$ cat src/rtl/imem_loader_pkg.sv
// Shared constants for the instruction-memory loader: FSM state codes,
// the default memory depth and the width of the per-word byte counter.
package imem_loader_pkg;

    // Default number of 32-bit words in the target instruction memory.
    localparam int DEPTH_DEFAULT = 128;

    // Four bytes per word, so a 2-bit counter wraps exactly once per word.
    localparam int BCNT_W = 2;

    // Loader FSM state codes.
    localparam logic [2:0] ST_IDLE  = 3'd0;
    localparam logic [2:0] ST_COUNT = 3'd1;
    localparam logic [2:0] ST_BYTES = 3'd2;
    localparam logic [2:0] ST_WRITE = 3'd3;
    localparam logic [2:0] ST_DONE  = 3'd4;
    localparam logic [2:0] ST_ERR   = 3'd5;

endpackage

$ cat src/rtl/imem_word_assembler.sv
// Collects four serial bytes into one big-endian 32-bit word.
// The first byte of a word lands in [31:24], the fourth in [7:0].
module imem_word_assembler
    import imem_loader_pkg::*;
(
    input  logic        clk,
    input  logic        rst,
    input  logic        clr_i,
    input  logic        push_i,
    input  logic [7:0]  byte_i,
    output logic [31:0] word_o,
    output logic        word_complete_o
);

    logic [BCNT_W-1:0] cnt_q, cnt_d;
    logic [31:0]       shift_q, shift_d;

    // The word as it stands once the current byte is shifted in; valid
    // together with word_complete_o so the loader can register it directly.
    assign word_o          = {shift_q[23:0], byte_i};
    assign word_complete_o = push_i && !clr_i && (cnt_q == {BCNT_W{1'b1}});

    // Next-state logic for the byte counter and shift register.
    always_comb begin
        // NOTE: every always_comb output gets a default first so no path can leave it unassigned and infer a latch.
        cnt_d   = cnt_q;
        shift_d = shift_q;
        if (clr_i) begin
            cnt_d   = '0;
            shift_d = '0;
        end else if (push_i) begin
            cnt_d   = cnt_q + 1'b1;
            shift_d = word_o;
        end
    end

    // Counter and shift register, cleared by synchronous reset.
    always_ff @(posedge clk) begin
        // NOTE: sequential state uses non-blocking assignments so every register samples pre-edge values.
        if (rst) begin
            cnt_q   <= '0;
            shift_q <= '0;
        end else begin
            cnt_q   <= cnt_d;
            shift_q <= shift_d;
        end
    end

endmodule

$ cat src/rtl/imem_loader.sv
// Serial program loader: receives a word count followed by big-endian
// instruction bytes and writes them to word-indexed instruction memory,
// stalling the processor for the duration of the load.
module imem_loader
    import imem_loader_pkg::*;
#(
    parameter int DEPTH = DEPTH_DEFAULT,
    parameter int AW    = 32
) (
    input  logic          clk,
    input  logic          rst,
    input  logic          start,
    input  logic [7:0]    byte_in,
    input  logic          byte_valid,
    output logic          byte_ready,
    output logic          imem_we,
    output logic [AW-1:0] imem_addr,
    output logic [31:0]   imem_wdata,
    output logic          cpu_hold,
    output logic          done,
    output logic          err
);

    localparam int IW = (DEPTH > 1) ? $clog2(DEPTH) : 1;

    logic [2:0]    state_q, state_d;
    logic [7:0]    count_q, count_d;
    logic [IW-1:0] index_q, index_d;

    logic          byte_ready_q, imem_we_q, cpu_hold_q, done_q, err_q;
    logic [AW-1:0] imem_addr_q;
    logic [31:0]   imem_wdata_q;

    logic          xfer, start_ok, last_word;
    logic          asm_clr, asm_push, word_complete;
    logic [31:0]   asm_word;

    // byte_ready is registered and tracks state, so a transfer is simply
    // valid while the registered ready is high.
    assign xfer      = byte_valid && byte_ready_q;
    assign start_ok  = start && ((state_q == ST_IDLE) || (state_q == ST_DONE) ||
                                 (state_q == ST_ERR));
    assign last_word = ((32'(index_q) + 32'd1) == 32'(count_q));
    assign asm_push  = xfer && (state_q == ST_BYTES);
    assign asm_clr   = start_ok || (xfer && (state_q == ST_COUNT)) ||
                       (state_q == ST_WRITE);

    imem_word_assembler u_asm (
        .clk             (clk),
        .rst             (rst),
        .clr_i           (asm_clr),
        .push_i          (asm_push),
        .byte_i          (byte_in),
        .word_o          (asm_word),
        .word_complete_o (word_complete)
    );

    // FSM next state, word count capture and word index update.
    always_comb begin
        state_d = state_q;
        count_d = count_q;
        index_d = index_q;
        case (state_q)
            ST_IDLE, ST_DONE, ST_ERR: begin
                if (start) begin
                    state_d = ST_COUNT;
                    index_d = '0;
                end
            end
            ST_COUNT: begin
                if (xfer) begin
                    count_d = byte_in;
                    if (byte_in == 8'd0)
                        state_d = ST_DONE;
                    else if (32'(byte_in) > DEPTH)
                        state_d = ST_ERR;
                    else
                        state_d = ST_BYTES;
                end
            end
            ST_BYTES: begin
                if (word_complete)
                    state_d = ST_WRITE;
            end
            ST_WRITE: begin
                // The index stops on the last written word so it never
                // reaches DEPTH even when N == DEPTH.
                if (last_word) begin
                    state_d = ST_DONE;
                end else begin
                    state_d = ST_BYTES;
                    index_d = index_q + 1'b1;
                end
            end
            default: state_d = ST_IDLE;
        endcase
    end

    // State, counters and registered outputs; outputs derive from the next
    // state so they line up with the state they describe.
    always_ff @(posedge clk) begin
        if (rst) begin
            state_q      <= ST_IDLE;
            count_q      <= '0;
            index_q      <= '0;
            byte_ready_q <= 1'b0;
            imem_we_q    <= 1'b0;
            imem_addr_q  <= '0;
            imem_wdata_q <= '0;
            cpu_hold_q   <= 1'b0;
            done_q       <= 1'b0;
            err_q        <= 1'b0;
        end else begin
            state_q      <= state_d;
            count_q      <= count_d;
            index_q      <= index_d;
            byte_ready_q <= (state_d == ST_COUNT) || (state_d == ST_BYTES);
            imem_we_q    <= (state_d == ST_WRITE) && (state_q == ST_BYTES);
            cpu_hold_q   <= (state_d == ST_COUNT) || (state_d == ST_BYTES) ||
                            (state_d == ST_WRITE);
            done_q       <= (state_d == ST_DONE);
            err_q        <= (state_d == ST_ERR);
            // Address and data change only when a write is launched and
            // hold their last values otherwise.
            if (word_complete) begin
                imem_addr_q  <= AW'(index_q);
                imem_wdata_q <= asm_word;
            end
        end
    end

    assign byte_ready = byte_ready_q;
    assign imem_we    = imem_we_q;
    assign imem_addr  = imem_addr_q;
    assign imem_wdata = imem_wdata_q;
    assign cpu_hold   = cpu_hold_q;
    assign done       = done_q;
    assign err        = err_q;

endmodule

$ cat config.mk
export PLATFORM = asap7
export DESIGN_NAME = imem_loader
export DESIGN_NICKNAME = d
export VERILOG_FILES = /design/src/rtl/imem_loader_pkg.sv /design/src/rtl/imem_word_assembler.sv /design/src/rtl/imem_loader.sv
export SDC_FILE = /design/constraint.sdc
export NUM_CORES = 1
export LEC_CHECK = 0
export BUFFER_PORTS_ARGS = -buffer_cell BUFx4_ASAP7_75t_R
export CORE_UTILIZATION = 39
export CORNER = BC
export CTS_CLUSTER_DIAMETER = 40
export DETAILED_ROUTE_END_ITERATION = 10
export PLACE_DENSITY = 0.7
export SLEW_MARGIN = 40
export SYNTH_ARGS = -nofsm -noshare
export SYNTH_HDL_FRONTEND = slang
export SYNTH_SLANG_ARGS = --single-unit
$ cat constraint.sdc
# times in ps, capacitances in fF
create_clock -name clk -period 200 [get_ports clk]
set_input_delay 40 -clock clk [delete_from_list [all_inputs] [get_ports clk]]
set_output_delay 40 -clock clk [all_outputs]
set_load 2 [all_outputs]
==> results of run 1 <==
-- logic make-up after synthesis --
kind of cell    count (synthesis)  share of synthesized area
simple gates                  137                      0.210
buf+inv                       124                      0.123
compound gates                109                      0.213
flops                          88                      0.424
xor+xnor                       11                     0.0291
other cells                     1                   0.000723
-- power by group through the flow --
| stage | registers, µW | logic, µW | clock network, µW |
|---|---|---|---|
| after floorplan | 699 | 84.2 | 0 |
| after global placement | 698 | 109 | 0 |
| after detailed placement | 698 | 110 | 0 |
| after CTS | 671 | 111 | 408 |
| after global routing | 671 | 116 | 428 |
| final | 671 | 111 | 403 |
-- through the flow --
step	TNS (ps)	area [µm²]	total power (µW)	util	hold slack, ps
2_1_floorplan	-245	61.7	783	-	49.2
3_3_place_gp	-621	71.1	807	0.471	51.3
3_5_place_dp	-682	71.1	808	0.471	51.2
4_1_cts	-219	73.4	1190	0.487	5.18
5_1_grt	-322	73.6	1220	0.488	5.12
6_report	-276	73.6	1180	0.488	6.42
-- cell usage in the layout (no fill, tap or decap), types with 2 or more instances in the layout --
cell type / count
OA21x2: 11
AND3x1: 9
NOR2x1: 9
DFFHQNx1: 87
OR4x1: 5
OR2x2: 13
XOR2x2: 5
AOI211x1: 3
CKINVDCx5p33: 2
OR3x2: 2
BUFx3: 53
OR5x1: 3
OR3x1: 6
AND2x2: 8
AND4x1: 6
OAI22x1: 2
OA211x2: 72
NAND2x1: 66
TIELOx1: 25
AO32x1: 2
BUFx4: 64
AO21x1: 7
INVx5: 3
NOR3x1: 3
OAI21x1: 4
XNOR2x2: 6
AND5x1: 2
BUFx6f: 8
AOI21x1: 4
INVx1: 65
-- sequential cells by signal (all words and copies together) (netlist names) --
| register | cells |
|---|---|
| byte_ready | 1 |
| count_q | 8 |
| cpu_hold | 1 |
| done | 1 |
| err | 1 |
| imem_addr | 7 |
| imem_wdata | 32 |
| imem_we | 1 |
| index_q | 7 |
| state_q | 3 |
| u_asm.cnt_q | 2 |
| u_asm.shift_q | 24 |
-- worst max-delay path, cell delays in order, from the launching register on --
cell,delay (ps)
DFFHQNx1,40
BUFx6f,18
NOR3x1,16
AND5x1,36
NOR3x1,14
OR5x1,37
BUFx6f,18
AO21x1,22
AO32x1,24
-- worst max path at each step --
stage | start | end | slack [ps] | depth (start not counted)
4_1_cts | index_q[1]$_SDFFE_PP0P_ | byte_ready$_SDFF_PP0_ | -22 | 8
3_5_place_dp | index_q[1]$_SDFFE_PP0P_ | byte_ready$_SDFF_PP0_ | -30 | 8
2_1_floorplan | index_q[0]$_SDFFE_PP0P_ | index_q[4]$_SDFFE_PP0P_ | -24 | 9
5_1_grt | index_q[1]$_SDFFE_PP0P_ | byte_ready$_SDFF_PP0_ | -30 | 8
6_report | index_q[1]$_SDFFE_PP0P_ | byte_ready$_SDFF_PP0_ | -28 | 8
3_3_place_gp | index_q[1]$_SDFFE_PP0P_ | byte_ready$_SDFF_PP0_ | -26 | 8
-- synthesized netlist by cell type, types with 7 or more instances --
cell | n | area share
NOR2x1 | 9 | 0.013
DFFHQNx1 | 88 | 0.42
AND2x2 | 8 | 0.012
NAND2x1 | 66 | 0.095
INVx1 | 66 | 0.048
AND3x1 | 9 | 0.013
OA21x2 | 11 | 0.019
BUFx2 | 53 | 0.064
AO21x1 | 7 | 0.010
OA211x2 | 72 | 0.14
OR2x2 | 13 | 0.019
OR3x1 | 7 | 0.010
-- metal layers --
metal | wire length (µm) | GRT usage | part of all wire | vias to the layer above
M4 | 111 | 0.0245 | 0.095 | 56
M7 | 0 | 0 | 0 | -
M5 | 39 | 0.0238 | 0.033 | 0
M1 | - | - | - | 1707
M3 | 554 | 0.136 | 0.47 | 234
M2 | 462 | 0.155 | 0.40 | 2236
M6 | 0 | 0 | 0 | 0
-- timing repair --
item / in CTS / in global routing
resized for setup: 0 / 4
setup endpoints to repair: 13 / 19
endpoints found under the hold margin: 0 / 0
pin swaps: 4 / 0
setup buffers: 3 / 0
-- final cells by class --
type | instances | area, µm² | share of cell area
Sequential cell | 88 | 25.7 | 0.349
Multi-Input combinational cell | 257 | 27.5 | 0.374
Tie cell | 25 | 1.09 | 0.0149
Tap cell | 90 | 2.62 | 0.0357
Inverter | 66 | 2.90 | 0.0394
Clock buffer | 10 | 1.04 | 0.0141
Clock inverter | 6 | 1.02 | 0.0139
Timing Repair Buffer | 117 | 11.7 | 0.159
==> key figures, run 1 <==
Status
  – Outcome: finished, violations left
  – Failing checks: setup timing

Flow run
  – MaxCap Viol Count: 0

GRT
  – Vias in the first global route: approximately 4000
  – All-Layer GR Usage: 0.0695
  – Pin count of the biggest net entering global routing: 39
  – First-pass GRT wire length: 1890 µm
  – Grt total ovfl: 0

Logic synthesis
  – Post-synth ARST share: 0
  – Post-Synthesis Cells: 470
  – Yosys warns: 1
  – Seq cells post-synth: roughly 90
  – Yosys cell types: 36
  – Avg Cell Area, Syn: approximately 0.13 µm²
  – Netlist Area Pre-Place: ~61 µm²
  – Synth Flop Type: DFFHQNx1
  – Sequential-to-total area share from yosys stat: 0.424

Route
  – Initial DRC Count: 133
  – Detailed Route WL: 1170 µm
  – Via-to-Cell Ratio: 6.42
  – TritonRoute pass-1 iters: 4
  – WL/cell: 1.77 µm
  – Post-route ant nets: 0
  – Via count: 4233
  – DRC violations left: 0

Worst setup path
  – Setup Crit Path Kind: flop to flop
  – Worst Path Arrival: 279 ps
  – Origin of the critical flop-to-flop path: index_q[1]$_SDFFE_PP0P_
  – Worst Path Required: 252 ps
  – CP max FO: 11
  – Critical Path Start Type: flop
  – Crit. End Element: flop
  – Reg2Reg Depth: 8
  – Reg2Reg Setup Slack: -28 ps
  – Reg-to-Reg End: byte_ready$_SDFF_PP0_

STA
  – Final hold vios: 0
  – Slew margin rel.: 0.816
  – Setup slack after layout: -27.5 ps
  – Max-slew violation count: 0
  – Final setup vio count: 13
  – Final period utilization: 1.14
  – Time the worst path needs with I/O delays and setup: 228 ps
  – RSZ-0062 raised after global routing: yes
  – Clk_skew: ~3.5 ps
  – Tightest Pin Transition: 58.9 ps
  – Max Clock Freq: 4.40 GHz

Pwr
  – Peak supply drop: 3.86 mV
  – Clock network power share: 0.340
  – Combinational fraction of design power: 0.094
  – Pwr/cell area: 16100 mW/mm²
  – Sw Share: 0.271
  – Sequential power share: 0.566
  – Internal cell power: 864 µW
  – Sw Pwr: 321 µW
  – Leakage: 0.0548 µW

Placement
  – PortBufs: 55
  – Dpl hpwl: 902 µm
  – Pre-CTS setup slack: -30.0 ps
  – Global placement routability congestion: 0.581
  – Placed Instances: 640

Die
  – Starting Density: 0.401
  – Die Width: 14.5 µm
  – Die area: 209 µm²
  – Die height: about 14 µm
  – Rows: 45
  – Io pins: 81
  – Core area: 151 µm²

Final layout
  – Share of layout cells above drive strength 1: 0.459
  – Final nets: ~580
  – Area growth syn-to-layout: 21.6%
  – ANT cells: 0
  – Non-filler cells, final: 659
  – Fill cells: between 700 and 800

Clock tree
  – Worst skew pair latency: 50 ps
  – Number of H-tree levels: 3
  – Clk pin slew, worst setup/hold paths: 23 ps
  – Hold bufs inserted after CTS: 0
  – Clock Tree Buf Depth: 2
  – Root Buffer: BUFx4
  – CTS sink count: about 90
  – TritonCTS buffer count: 9
  – CTS tree: done

Hold path
  – Hold depth: 2
  – Worst hold path class: primary input to flop
  – Hold path startpoint: rst
  – Hold EP: state_q[0]$_SDFF_PP0_
Note: power is estimated with default switching activity, not from simulation.
==> run 2: changes to the inputs <==
--- a/config.mk
+++ b/config.mk
@@ -14,4 +14,6 @@
 export SLEW_MARGIN = 40
 export SYNTH_ARGS = -nofsm -noshare
 export SYNTH_HDL_FRONTEND = slang
+export SYNTH_HIERARCHICAL = 1
+export SYNTH_MINIMUM_KEEP_SIZE = 0
 export SYNTH_SLANG_ARGS = --single-unit
==> key figures, run 2 <==
Die
  – Io pins: 81 (unchanged)
  – Die height: 14.6 µm (+0.86%)
  – Rows: 46 (+2.2%)
  – Starting Density: 0.397 (-0.00433)
  – Die area: 213 µm² (+1.7%)
  – Core area: 156 µm² (+3.1%)
  – Die Width: 14.6 µm (+0.86%)

Logic synthesis
  – Synth Flop Type: DFFHQNx1
  – Post-synth top area share: 0.416 (-0.00831)
  – Sequential-to-total area share from yosys stat: 0.416 (-0.00831)
  – Most frequent cell after synthesis: INVx1
  – Synth area leaders: DFFHQNx1 42%, OA211x2 14%, NAND2x1 10%
  – Netlist Area Pre-Place: 61.7 µm² (+2.0%)
  – Synth cell count leaders: 114 x INVx1, 88 x DFFHQNx1, 74 x NAND2x1, 74 x OA211x2, 55 x BUFx2
  – Avg Cell Area, Syn: 0.121 µm² (-6.0%)
  – Post-synth ARST share: 0 (unchanged)
  – Yosys warns: 33 (+32)
  – Area leader, netlist: DFFHQNx1
  – Post-Synthesis Cells: 510 (+8.5%)
  – Seq cells post-synth: 88 (unchanged)
  – Yosys cell types: 36 (unchanged)

Route
  – Via count: 4364 (+3.1%)
  – Via-to-Cell Ratio: 6.21 (-3.4%)
  – WL M4: 107 µm (-3.6%)
  – DRC violations left: 0 (unchanged)
  – TritonRoute pass-1 iters: 3 (-1)
  – Routed M2 length: 481 µm (+4.1%)
  – Detailed Route WL: 1220 µm (+4.5%)
  – Initial DRC Count: 122 (-8.3%)
  – Post-route ant nets: 0 (unchanged)
  – WL/cell: 1.73 µm (-2.1%)
  – M3 routed WL: 587 µm (+6.0%)

Placement
  – Pre-CTS setup slack: -38.4 ps (-8.41 ps)
  – Placed Instances: 659 (+3.0%)
  – Dpl hpwl: 844 µm (-6.4%)
  – PortBufs: 55 (unchanged)
  – Global placement routability congestion: 0.534 (-8.0%)

Final layout
  – Commonest non-fill, non-tap cells in the layout: 111 x INVx1, 86 x DFFHQNx1, 74 x OA211x2
  – Final nets: 618 (+7.3%)
  – Non-filler cells, final: 703 (+6.7%)
  – Area growth syn-to-layout: 26.9%
  – ANT cells: 0 (unchanged)
  – Commonest non-fill, non-tap cell in the layout: INVx1
  – Max reg flops: 32 (unchanged)
  – Fill cells: 764 (+3.8%)
  – Share of layout cells above drive strength 1: 0.471 (+0.0127)

STA
  – Final hold vios: 0 (unchanged)
  – Final period utilization: 1.16 (+0.0254)
  – Clk_skew: 3.28 ps (-0.259 ps)
  – Slew margin rel.: 0.768 (-0.0478)
  – Max-slew violation count: 0 (unchanged)
  – Max Clock Freq: 4.30 GHz (-2.2%)
  – Final setup vio count: 79 (+66)
  – Setup slack after layout: -32.6 ps (-5.08 ps)
  – Time the worst path needs with I/O delays and setup: 233 ps (+5.08 ps)
  – Tightest Pin Transition: 74.2 ps (+15.3 ps)
  – RSZ-0062 raised after global routing: yes

GRT
  – First-pass GRT wire length: 1960 µm (+4.0%)
  – Grt total ovfl: 0 (unchanged)
  – All-Layer GR Usage: 0.0713 (+0.00178)
  – Vias in the first global route: 4142 (+4.3%)
  – Pin count of the biggest net entering global routing: 45 (+15%)

Worst setup path
  – Most used cell, CP: OR5x1
  – Slowest cell delay on critical path: 52 ps (+11 ps)
  – CP Launch Point: index_q[2]$_SDFFE_PP0P_
  – Crit. End Element: flop
  – Critical path cell sequence: OR5x1 -> NOR2x1 -> AOI221x1 -> OR5x1 -> BUFx3 -> NAND2x1 -> AO32x1
  – Setup Crit Path Kind: flop to flop
  – Critical Path Start Type: flop
  – CP Capture Point: index_q[5]$_SDFFE_PP0P_
  – CP bufs+invs: 1 (-1)
  – Worst Path Arrival: 273 ps (-6 ps)
  – Reg2Reg Setup Slack: -33 ps (-5 ps)
  – CP delay by family, top: simple AND/OR/NAND/NOR gates
  – Worst Path Required: 240 ps (-11 ps)
  – Origin of the critical flop-to-flop path: index_q[2]$_SDFFE_PP0P_
  – CP max FO: 5 (-6)
  – Crit-path slowest cell: DFFHQNx2
  – Reg2Reg Depth: 7 (-1)
  – Crit path depth: 7 (-1)
  – Reg-to-Reg End: index_q[5]$_SDFFE_PP0P_

Clock tree
  – Number of H-tree levels: 3 (unchanged)
  – TritonCTS buffer count: 9 (unchanged)
  – Worst skew pair latency: 49 ps (about the same)
  – CTS tree: done
  – Hold bufs inserted after CTS: 0 (unchanged)
  – CTS sink count: 88 (unchanged)
  – Clk pin slew, worst setup/hold paths: 22 ps (about the same)
  – Clock Tree Buf Depth: 2 (unchanged)
  – Root Buffer: BUFx4

Status
  – Outcome: finished, violations left
  – Failing checks: setup timing

Pwr
  – Pwr/cell area: 17000 mW/mm² (+5.3%)
  – Peak supply drop: 5.27 mV (+37%)
  – Leakage: 0.0609 µW (+11%)

Hold path
  – Worst hold path class: primary input to flop

Flow run
  – MaxCap Viol Count: 0 (unchanged)
run 2: cell count changes after synthesis, sizes merged, moves of 3 or more:
cell   change
AO21       -3
BUF        +8
INV       +50
NAND2      +8
NOR2       -4
OR2        -9
run 2: cell families after synthesis:
logic type / synth area share
XOR/XNOR: 0.0208
flip-flops: 0.416
AND/OR/NAND/NOR: 0.187
other: 0.000709
buffers and inverters: 0.173
AO/OA/AOI/OAI: 0.203
run 2: how the worst min path moves through the flow:
stage | startpoint | endpoint | slack (ps) | depth (start not counted)
2_1_floorplan | rst | state_q[2]$_SDFF_PP0_ | 36 | 1
3_3_place_gp | u_asm/cnt_q[1]$_SDFFE_PP0P_ | u_asm/cnt_q[1]$_SDFFE_PP0P_ | 48 | 2
3_5_place_dp | u_asm/cnt_q[1]$_SDFFE_PP0P_ | u_asm/cnt_q[1]$_SDFFE_PP0P_ | 49 | 2
4_1_cts | byte_in[4] | count_q[4]$_SDFFE_PP0P_ | 16 | 2
5_1_grt | byte_in[4] | u_asm/shift_q[4]$_SDFFE_PP0P_ | 13 | 2
6_report | byte_in[4] | u_asm/shift_q[4]$_SDFFE_PP0P_ | 17 | 2
run 2: repair_timing:
| action | 4_1_cts | 5_1_grt |
|---|---|---|
| gates cloned | 8 | 1 |
| resized for setup | 54 | 12 |
| setup buffers | 14 | 8 |
| endpoints found under the setup margin | 54 | 79 |
| pin swaps | 49 | 39 |
run 2: worst register-to-register path: stages, from the launching register on:
cell and delay (ps):
DFFHQNx2 52, OR5x1 49, NOR2x1 16, AOI221x1 21, OR5x1 40, BUFx3 21
NAND2x1 8, AO32x1 18
run 2: routing by layer:
layer  track usage  share of wire  vias to the layer above
M7               0              0                        -
M6               0              0                        0
M5          0.0255          0.034                        0
M4          0.0254          0.088                       52
M3           0.136           0.48                      213
M2           0.161           0.39                     2329
M1               -              -                     1770
run 2: stage by stage:
stage	utilization	setup TNS [ps]	total power (µW)	hold slack, ps	cell area [µm²]
2_1_floorplan	-	-2265	785	36.0	64.3
3_3_place_gp	0.450	-1978	797	48.0	70.0
3_5_place_dp	0.450	-2078	798	48.9	70.0
4_1_cts	0.498	-1312	1320	16.2	77.4
5_1_grt	0.504	-2173	1360	13.1	78.4
6_report	0.504	-1793	1330	17.5	78.4
run 2: final cells by class:
cell class | instances | area (µm²) | share of cell area
Timing Repair Buffer | 127 | 13.9 | 0.177
Tap cell | 92 | 2.68 | 0.0342
Sequential cell | 88 | 25.7 | 0.328
Inverter | 116 | 5.21 | 0.0664
Multi-Input combinational cell | 239 | 27.4 | 0.349
Tie cell | 25 | 1.09 | 0.0140
Clock inverter | 3 | 0.292 | 0.00372
Clock buffer | 13 | 2.14 | 0.0273
run 2: power by group:
part	switching, µW	internal (µW)
clock network	249	297
registers	4.23	666
logic	58.4	53.7
